<file path="config.mk">
export PLATFORM = ihp-sg13g2
export DESIGN_NAME = uart_tx_arbiter
export DESIGN_NICKNAME = d
export VERILOG_FILES = /design/src/rtl/uart_tx_arbiter.sv
export SDC_FILE = /design/constraint.sdc
export NUM_CORES = 1
export LEC_CHECK = 0
export ABC_AREA = 1
export BUFFER_PORTS_ARGS = -buffer_cell sg13g2_buf_1
export CAP_MARGIN = 20
export CORE_ASPECT_RATIO = 1.4
export CORE_UTILIZATION = 45
export DETAILED_ROUTE_END_ITERATION = 6
export GPL_TIMING_DRIVEN = 0
export PLACE_DENSITY = 0.75
export SYNTH_ARGS = -nofsm -noshare
export SYNTH_HDL_FRONTEND = slang
export SYNTH_SLANG_ARGS = --single-unit
export TNS_END_PERCENT = 1
</file>
<file path="constraint.sdc">
create_clock -name clk -period 1.9 [get_ports clk]
set_input_delay 0.285 -clock clk [delete_from_list [all_inputs] [get_ports clk]]
set_output_delay 0.285 -clock clk [all_outputs]
set_load 0.01 [all_outputs]
</file>
<file path="src/rtl/uart_tx_arbiter.sv">
// uart_tx_arbiter: round-robin arbiter and launch sequencer sharing one uart_tx among N_REQ byte requesters
module uart_tx_arbiter #(
    parameter int N_REQ   = 4,
    parameter int DATA_W  = 8,
    parameter int TIMEOUT = 64
) (
    input  logic                       clk,
    input  logic                       clr_n,
    input  logic [N_REQ-1:0]           req,
    input  logic [N_REQ*DATA_W-1:0]    req_data,
    output logic [N_REQ-1:0]           gnt,
    output logic                       ready,
    output logic [DATA_W-1:0]          tx_data,
    input  logic                       tdre,
    output logic                       busy,
    output logic                       done,
    output logic [$clog2(N_REQ)-1:0]   done_id,
    output logic                       err
);
    localparam int IW = $clog2(N_REQ);
    localparam int CW = $clog2(TIMEOUT);
    typedef enum logic [1:0] {IDLE, LAUNCH, WAIT_HI, WAIT_LO} state_t;
    state_t state, state_nxt;
    logic [IW-1:0] owner, last, winner;
    logic [CW-1:0] cnt;
    logic [DATA_W-1:0] slot [N_REQ];
    logic timed_out, fin_ok, fin_to;
    int k;
    for (genvar g = 0; g < N_REQ; g++) begin : g_slot
        assign slot[g] = req_data[g*DATA_W +: DATA_W];
    end
    assign timed_out = cnt == CW'(TIMEOUT - 1);
    assign fin_ok = state == WAIT_LO && !tdre;
    assign fin_to = state == WAIT_HI && !tdre && timed_out;
    always_comb begin
        winner = last;
        k = 0;
        for (int i = N_REQ; i >= 1; i--) begin
            k = (int'(last) + i) % N_REQ;
            if (req[IW'(k)]) winner = IW'(k);
        end
    end
    always_ff @(posedge clk or negedge clr_n)
        if (!clr_n) begin
            state   <= IDLE;
            owner   <= '0;
            last    <= IW'(N_REQ - 1);
            tx_data <= '0;
            cnt     <= '0;
            done    <= 1'b0;
            err     <= 1'b0;
            done_id <= '0;
        end else begin
            state <= state_nxt;
            if (state == IDLE && |req) begin
                owner   <= winner;
                last    <= winner;
                tx_data <= slot[winner];
            end
            cnt  <= (state == WAIT_HI && state_nxt == WAIT_HI) ? cnt + 1'b1 : '0;
            done <= fin_ok;
            err  <= fin_to;
            if (fin_ok || fin_to) done_id <= owner;
        end
    always_comb
        state_nxt = state == IDLE    ? (|req ? LAUNCH : IDLE) :
                    state == LAUNCH  ? WAIT_HI :
                    state == WAIT_HI ? (tdre ? WAIT_LO : timed_out ? IDLE : WAIT_HI) :
                    (tdre ? WAIT_LO : IDLE);
    always_comb begin
        busy  = state != IDLE;
        ready = state == LAUNCH;
        gnt   = ready ? N_REQ'(1) << owner : '0;
    end
endmodule

</file>
Word-level counts from Yosys, hierarchy flattened
Cells that the tools add are included.
{"block": "word_totals", "regBits": 24, "latch_bits": 0, "ramBits": 0, "romBits": 0, "input_bits": 39, "output_inout_bits": 18, "word_cells": 63, "mem_count": 0}
{"block": "classes", "add_sub_neg": 5, "n_mul": 0, "div": 0, "n_lt_le_gt_ge": 5, "eq_ne": 5, "shifts": 1, "n_mux": 28, "bitwise": 1, "reduce_logical": 10}
{"cell": "$mux W2", "count": 10}
{"cell": "$bmux W8 S2", "count": 1}
{"cell": "$lt A2 B4 Y1 const B", "count": 4}
{"cell": "$mux W8", "count": 2}
{"cell": "$mux W1", "count": 9}
{"cell": "$bmux W1 S2", "count": 4}
{"cell": "$add A6 B1 Y6 const B", "count": 1}
{"cell": "$eq A2 B2 Y1 const B", "count": 3}
{"cell": "$eq A6 B6 Y1 const B", "count": 1}
{"cell": "$mux W6", "count": 1}
{"cell": "$logic_and A1 B1 Y1", "count": 5}
{"cell": "$add A2 B1 Y2 const B", "count": 2}
{"cell": "$add A2 B2 Y2 const B", "count": 2}
{"cell": "$mux W4", "count": 1}
{"cell": "$reduce_or A4 Y1", "count": 1}
{"cell": "$shl A1 B2 Y4 const A", "count": 1}
{"cell": "$ge A3 B3 Y1 const B", "count": 1}
{"cell": "$not A2 Y3", "count": 1}
{"cell": "$eq A2 B1 Y1 const B", "count": 1}
{"cell": "$logic_not A2 Y1", "count": 1}
{"cell": "$reduce_bool A2 Y1", "count": 1}
{"cell": "$logic_not A1 Y1", "count": 1}
{"cell": "$logic_or A1 B1 Y1", "count": 1}

Depth between registers and ports, before layout
Gate-level depths: netlist (run 1).
{"block": "depth", "depth_word": 12, "depth_mapped": 13, "ltp_nobuf": 12}

Worst setup path after synthesis (run 1)
No wires, ideal clock.
{"block": "synth_timing", "kind": "input port to flip-flop", "from": "input req[0]", "to": "register tx_data[0]", "setup_time_ps": 125, "arrival_ps": 1015, "t_required_ps": 1775, "path_slack_ps": 760, "path_stages": 12, "n_path_buf": 1, "path_cell_list": "inv_1 > nand2_1 > nand2_1 > nand2_1 > nand2_1 > nand2_2 > nand3_1 > buf_8 > nand2_2 > nand2b_1 > nand3_1 > nand3_1"}
{"block": "synth_between", "elab_chain_cells": 11, "elab_cells_between_ends": 22, "cone_classes": "mux: 19; bitwise: 1; reduce/logical: 2"}
{"item": "from (decl)", "line": "9", "rtl": "input logic [N_REQ-1:0] req,"}
{"item": "$bmux W1 S2", "line": "40", "rtl": "if (req[IW'(k)]) winner = IW'(k);"}
{"item": "$mux W1 (not written as such) (2 in a row)", "line": "40"}
{"item": "$mux W2 (4 in a row)", "line": "40"}
{"item": "$not A2 Y3 (not written as such)", "line": "58", "rtl": "tx_data <= slot[winner];"}
{"item": "$bmux W8 S2", "line": "58"}
{"item": "$mux W8 (not written as such) (2 in a row)", "line": "58"}
{"item": "to (signal assigned)", "line": "58"}
{"item": "to (decl)", "line": "13", "rtl": "output logic [DATA_W-1:0] tx_data,"}
Several ways; a longest one is shown, not always the timed one. The select of a mux whose other input is x is not followed.
A chain may end at the register's enable or synchronous reset.

Worst setup path after layout (run 1)
{"block": "layout_timing", "from": "register last[0]", "to": "register last[0]"}
{"block": "layout_between", "elab_chain_cells": 8, "elab_cells_between_ends": 20, "cone_classes": "add/sub: 4; mux: 16"}
{"item": "from (decl)", "line": "24", "rtl": "logic [IW-1:0] owner, last, winner;"}
{"item": "from (signal assigned)", "line": "47", "rtl": "last <= IW'(N_REQ - 1);"}
{"item": "from (signal assigned)", "line": "57", "rtl": "last <= winner;"}
{"item": "$add A2 B1 Y2", "line": "39", "rtl": "k = (int'(last) + i) % N_REQ;"}
{"item": "$bmux W1 S2", "line": "40"}
{"item": "$mux W1 (not written as such) (2 in a row)", "line": "40"}
{"item": "$mux W2 (3 in a row)", "line": "40"}
{"item": "$mux W2 (*)", "line": "40"}
Every way passes the cells marked *; elsewhere a longest branch is shown, timed or not. The select of a mux whose other input is x is not followed.

==> results of run 1 <==
## routing by layer
metal   part of all wire (%)  wire, microns  up-vias  global-route usage, %
Metal1                     -              -      811                      -
Metal5                     0              0        -                      0
Metal3                    39           2160       10                   8.87
Metal4                  0.86             47        0                      0
Metal2                    60           3270      583                   17.1
## area by class of cell
type,count,area (sq um),share of cell area [%]
sequential,24,1180,35.9
timing repair buffer,67,486,14.8
multi-input combinational,139,1270,38.8
inverter,28,152,4.65
buffer,7,116,3.55
clock buffer,5,72.6,2.22
## flip-flops by register name (all words and copies together) (netlist names)
name and cells:
last 2, state 2, done 1, cnt 6
owner 2, done_id 2, err 1, tx_data 8
## worst paths after layout
path | cells after the start | slack (ps) | start | end
max | 14 | 300 | last[0] | last[0]
min | 1 | 270 | cnt[0] | cnt[0]
max reg2reg | 14 | 300 | last[0] | last[0]
min reg2reg | 1 | 270 | cnt[0] | cnt[0]
max in group asynchronous | 3 | 1180 | clr_n | done
min in group asynchronous | 2 | 430 | clr_n | last[0]
## per-stage QoR
step                worst slack (ps)  total power, mW  util, %  instance area, sq um  instances
floorplan                        760             1.73        -                  2720        198
global placement                 539             1.97     55.0                  3120        254
detailed placement               315             2.02     56.4                  3200        265
CTS                              297             2.22     57.7                  3270        270
global route                    78.3             2.38     57.7                  3270        270
finish                           302             2.20     57.7                  3270        270
## where the power goes
| part | internal (mW) | switching (mW) |
|---|---|---|
| sequential | 0.928 | 0.0645 |
| clock | 0.0970 | 0.103 |
| combinational | 0.427 | 0.584 |
## Yosys cell counts, drive strengths merged (2+ instances only)
cell type,n
nand3,38
nand2,31
inv,28
dfrbpq,24
nor2,21
nand3b,16
nand2b,9
a21oi,7
buf,7
nor3,4
nor4,4
a21o,2
nor2b,2
o21ai,2
## kinds of logic after synthesis
| group | Yosys count |
|---|---|
| AO/OA/AOI/OAI | 11 |
| XOR/XNOR | 2 |
| buffers and inverters | 35 |
| flip-flops | 24 |
| AND/OR/NAND/NOR | 126 |
==> flow_summary_export.csv, run 1 <==
group,metric,value,unit
timing,skew,1.92,ps
timing,max_freq,626,MHz
place,port_buffers,56,
finish,num_antenna_cells,0,
logic_synthesis,yosys.area.top_type,"dfrbpq_1",
timing,rsz0062_at_grt,"no",
global_route,grt_use_total,6.29,%
power,powerDensity,673,nW/um^2
die,dieArea,12800,sq um
worst_setup_path,worst_path_max_delay_cell,"dfrbpq_1",
cts,numCtsBuffers,5,
logic_synthesis,avgSynthCellArea,13.7,sq um
finish,final_common_cell,"buf_1",
cts,cts_resized,0,
logic_synthesis,synth_top_area_share,43.3,%
logic_synthesis,synthesis.nets,237,
logic_synthesis,ys_ff_latch,24,
drt,wl_per_cell,20.3,microns
worst_setup_path,crit_fanout,8,
power,peakVddDrop,10.3,mV
logic_synthesis,syn_area,2720,sq um
timing,hold_viol,0,
global_route,grt_pass1_wl,8670,microns
die,die_x,101,microns
run_status,outcome,"completed",
drt,drt-initial-drc-count,109,
timing,post-route-period-util,84.1,%
timing,tightest_slew,222,ps
job,max_cap_violations,0,
timing,setup_viol,0,
logic_synthesis,synth_cell_types,20,
drt,ant_nets,0,
logic_synthesis,synth.mux.area_fraction,0,%
power,leakage,164,nW
worst_setup_path,cp.arrival,1680,ps
worst_setup_path,crit_type,"reg2reg",
logic_synthesis,synthCells,198,
timing,drv_fanout,0,
logic_synthesis,synth_compound_gate_area_share,3.94,%
logic_synthesis,synth_comb_area_leader,"simple AND/OR/NAND/NOR gates",
die,io_pins,57,
timing,final_max_slew_viol_count,0,
drt,vias,1404,
cts,cts_max_path_buffers,2,
cts,cts.sinks,24,
finish,fillerInstances,324,
logic_synthesis,yosysWarnings,1,
die,start_util,47.9,%
logic_synthesis,ys_seq_area_share,43.3,%
logic_synthesis,synthSimpleGateAreaFrac,41.8,%
drt,dr.pass1.iters,4,
finish,layout_common_cells,"buf_1, nand3_1, inv_1",
place,hpwlAfterDp,4670,microns
die,num_rows,23,
cts,clk_pin_slew_worst_paths,40,ps
worst_setup_path,cpPeakStageDelay,210,ps
cts,cts_max_level,2,
place,gp_congestion,0.543,
timing,period_minus_slack,1600,ps
logic_synthesis,yosys-top-cells-area,"dfrbpq_1, nand3_1, nand3b_1, nand2_1, inv_1",
finish,nets,311,
global_route,antenna_found_initial,0,
worst_setup_path,crit_path_start_kind,"register",
cts,tritoncts,"built",
drt,viasPerCell,5.20,
die,tap_cells,0,
cts,postCtsHoldBufs,0,
worst_hold_path,hp-class,"reg2reg",
worst_setup_path,cp.required,1980,ps
worst_setup_path,crit_family,"buffers and inverters",
cts,postCtsSetupBuffers,0,
logic_synthesis,ys.flop_type,"dfrbpq_1",
cts,clk_latency,190,ps
drt,drt_wl_total,5480,microns
global_route,grt_max_degree,9,
finish,areaGrowthSynthToFinish,20.6,%
timing,fin_setup_tns,0,ps
worst_setup_path,crit_buf_inv,5,
timing,whs,274,ps
global_route,grt_pass1_vias,1492,
logic_synthesis,synth_xor_area_share,1.07,%
die,die_h,127,microns
worst_setup_path,cp_cell_sequence,"buf_8 > buf_1 > nand2_1 > inv_1 > nor2_2 > nand2_1 > nand2_1 > nand2_2 > nand3_1 > buf_8 > nand2_2 > buf_1 > nor2_1 > a21o_1",
timing,relSlewSlack,91.1,%
global_route,grt-ovfl-total,0,
worst_setup_path,cp_common_cell,"nand2_1",
worst_setup_path,endpoint_kind,"register",
cts,cts_root_buffer,"buf_4",
drt,drc,0,
die,core,5680,sq um
finish,drive_gt1_share,5.56,%
(Power assumes the default switching activity.)
==> run 2, diff against run 1 <==
==> constraint.sdc (replaced) <==
create_clock -name clk -period 1.55 [get_ports clk]
set_input_delay 0.2325 -clock clk [delete_from_list [all_inputs] [get_ports clk]]
set_output_delay 0.2325 -clock clk [all_outputs]
set_load 0.01 [all_outputs]
==> run 2 against run 1 <==
Against the previous run:
- total power up 27%
- wire length up 1.4%
- register-to-register slack worse by 120 ps
- count of clock-buffer cells in the layout unchanged
- largest cell class unchanged
==> flow_summary_export.csv, run 2 (synthesis results as in run 1) <==
group,metric,value,unit
worst_setup_path,cp.required,1620,ps
power,leakage,161,nW
cts,numCtsBuffers,5,
place,place_area,3200,sq um
power,powerDensity,836,nW/um^2
finish,fin_area,3350,sq um
timing,drv_fanout,0,
place,hpwlAfterDp,4670,microns
worst_setup_path,crit_fanout,8,
finish,areaGrowthSynthToFinish,23.4,%
die,die_x,101,microns
die,io_pins,57,
global_route,grt_pass1_wl,8690,microns
power,combPwrFrac,47.8,%
cts,clk_pin_slew_worst_paths,40,ps
cts,tritoncts,"built",
finish,drive_gt1_share,8.33,%
timing,final_max_slew_viol_count,0,
global_route,grt_pass1_vias,1493,
finish,num_antenna_cells,0,
drt,wl_per_cell,20.1,microns
finish,multiInputGateArea,1280,sq um
drt,dr.pass1.iters,4,
drt,vias,1464,
worst_hold_path,hp-class,"in2reg",
drt,wl_metal4,96,microns
worst_setup_path,worst_path_max_delay_cell,"dfrbpq_2",
timing,max_freq,730,MHz
timing,setup_viol,0,
power,cellInternalPower,1.86,mW
power,p_sw_share,33.6,%
drt,viasPerCell,5.30,
timing,tightest_slew,222,ps
worst_setup_path,crit_type,"reg2reg",
drt,ant_nets,0,
worst_setup_path,cp_cell_sequence,"buf_8 > buf_4 > nand2_1 > nand2_1 > nand2_1 > nand2_1 > nand2_2 > nand2_2 > nand2_2 > buf_8 > buf_2 > nand3b_1 > nand3_1 > nand3_1",
timing,period_minus_slack,1370,ps
finish,top_register,"tx_data",
power,power_frac_clock,8.7,%
die,start_util,47.9,%
power,p_sw,0.941,mW
finish,nets,317,
finish,largest_reg_flops,8,
drt,metal3WireLength,2190,microns
drt,drt-initial-drc-count,87,
die,core,5680,sq um
global_route,grt_max_degree,9,
run_status,outcome,"completed",
place,port_buffers,56,
drt,drt_wl_total,5550,microns
finish,final_common_cell,"buf_1",
die,die_h,127,microns
drt,drt-metal2-wl,3270,microns
power,power.share.sequential,43.5,%
global_route,grt_use_total,6.31,%
worst_setup_path,cp.arrival,1440,ps
die,dieArea,12800,sq um
power,peakVddDrop,11.5,mV
cts,cts_max_path_buffers,2,
cts,cts_max_level,2,
die,tap_cells,0,
place,gp_congestion,0.543,
timing,relSlewSlack,91.1,%
power,fin_total_pwr,2.80,mW
drt,drc,0,
timing,rsz0062_at_grt,"no",
place,dp_slack,-35.4,ps
worst_setup_path,cpPeakStageDelay,200,ps
finish,layout_common_cells,"buf_1, nand3_1, inv_1",
timing,worst_slack,180,ps
cts,cts.sinks,24,
timing,post-route-period-util,88.4,%
die,num_rows,23,
finish,ff_latch_area,1180,sq um
cts,cts_root_buffer,"buf_4",
worst_setup_path,crit_path_start_kind,"register",
timing,skew,1.92,ps
finish,fillerInstances,317,
cts,postCtsHoldBufs,0,
worst_setup_path,cp_common_cell,"nand2_1",
global_route,antenna_found_initial,0,
worst_setup_path,endpoint_kind,"register",
finish,reg_top3,"tx_data x8, cnt x6",
cts,clk_latency,190,ps
global_route,grt-ovfl-total,0,
job,max_cap_violations,0,
timing,hold_viol,0,
[run 2: cell count changes in the layout (fill, tap and decap cells not counted), sizes merged]
cell  previous run  this run
buf             79        85
[run 2: worst paths after layout]
check | startpoint | end | slack [ps] | cells past startpoint
worst max-delay path | last[0] | tx_data[4] | 180 | 14
max in group asynchronous | clr_n | done | 880 | 3
worst min-delay path | tdre | state[0] | 250 | 2
worst max register to register | last[0] | tx_data[4] | 180 | 14
worst min register to register | cnt[0] | cnt[0] | 270 | 1
min in group asynchronous | clr_n | last[0] | 380 | 2
[run 2: timing repair]
item	in CTS	in global routing
endpoints found under the setup margin	10	10
gates cloned	0	0
pin swaps	1	1
gates resized for setup	2	9
setup buffers	1	5
[run 2: routing by layer]
layer	track usage [%]	share of wire, %
Metal4	0	1.7
Metal2	17.2	59
Metal3	8.87	39
Metal5	0	0
[run 2: metrics by stage]
step | TNS [ps] | cells | utilization [%] | hold WS, ps
floorplan | 0 | 198 | - | 246
global placement | 0 | 254 | 55.0 | 256
detailed placement | -240 | 265 | 56.4 | 266
CTS | 0 | 271 | 57.9 | 243
global route | 0 | 276 | 59.0 | 234
finish | 0 | 276 | 59.0 | 252
[run 2: final cells by class]
class | instances | share of cell area (%)
clock buffer | 5 | 2.17
sequential | 24 | 35.1
timing repair buffer | 73 | 16.6
inverter | 28 | 4.55
buffer | 7 | 3.47
multi-input combinational | 139 | 38.1
[run 2: power groups by stage]
stage | sequential (mW) | combinational [mW] | clock, mW
final | 1.22 | 1.34 | 0.245
after global routing | 1.24 | 1.51 | 0.276
after CTS | 1.22 | 1.27 | 0.252
after detailed placement | 1.23 | 1.25 | 0
after global placement | 1.23 | 1.18 | 0
after floorplan | 1.24 | 0.874 | 0
[run 2: critical path: cells and delay by family (launching register included)]
family	cells	cell delay [ps]
and+or+nand+nor	10	650
DFF	1	200
buffers and inverters	4	390
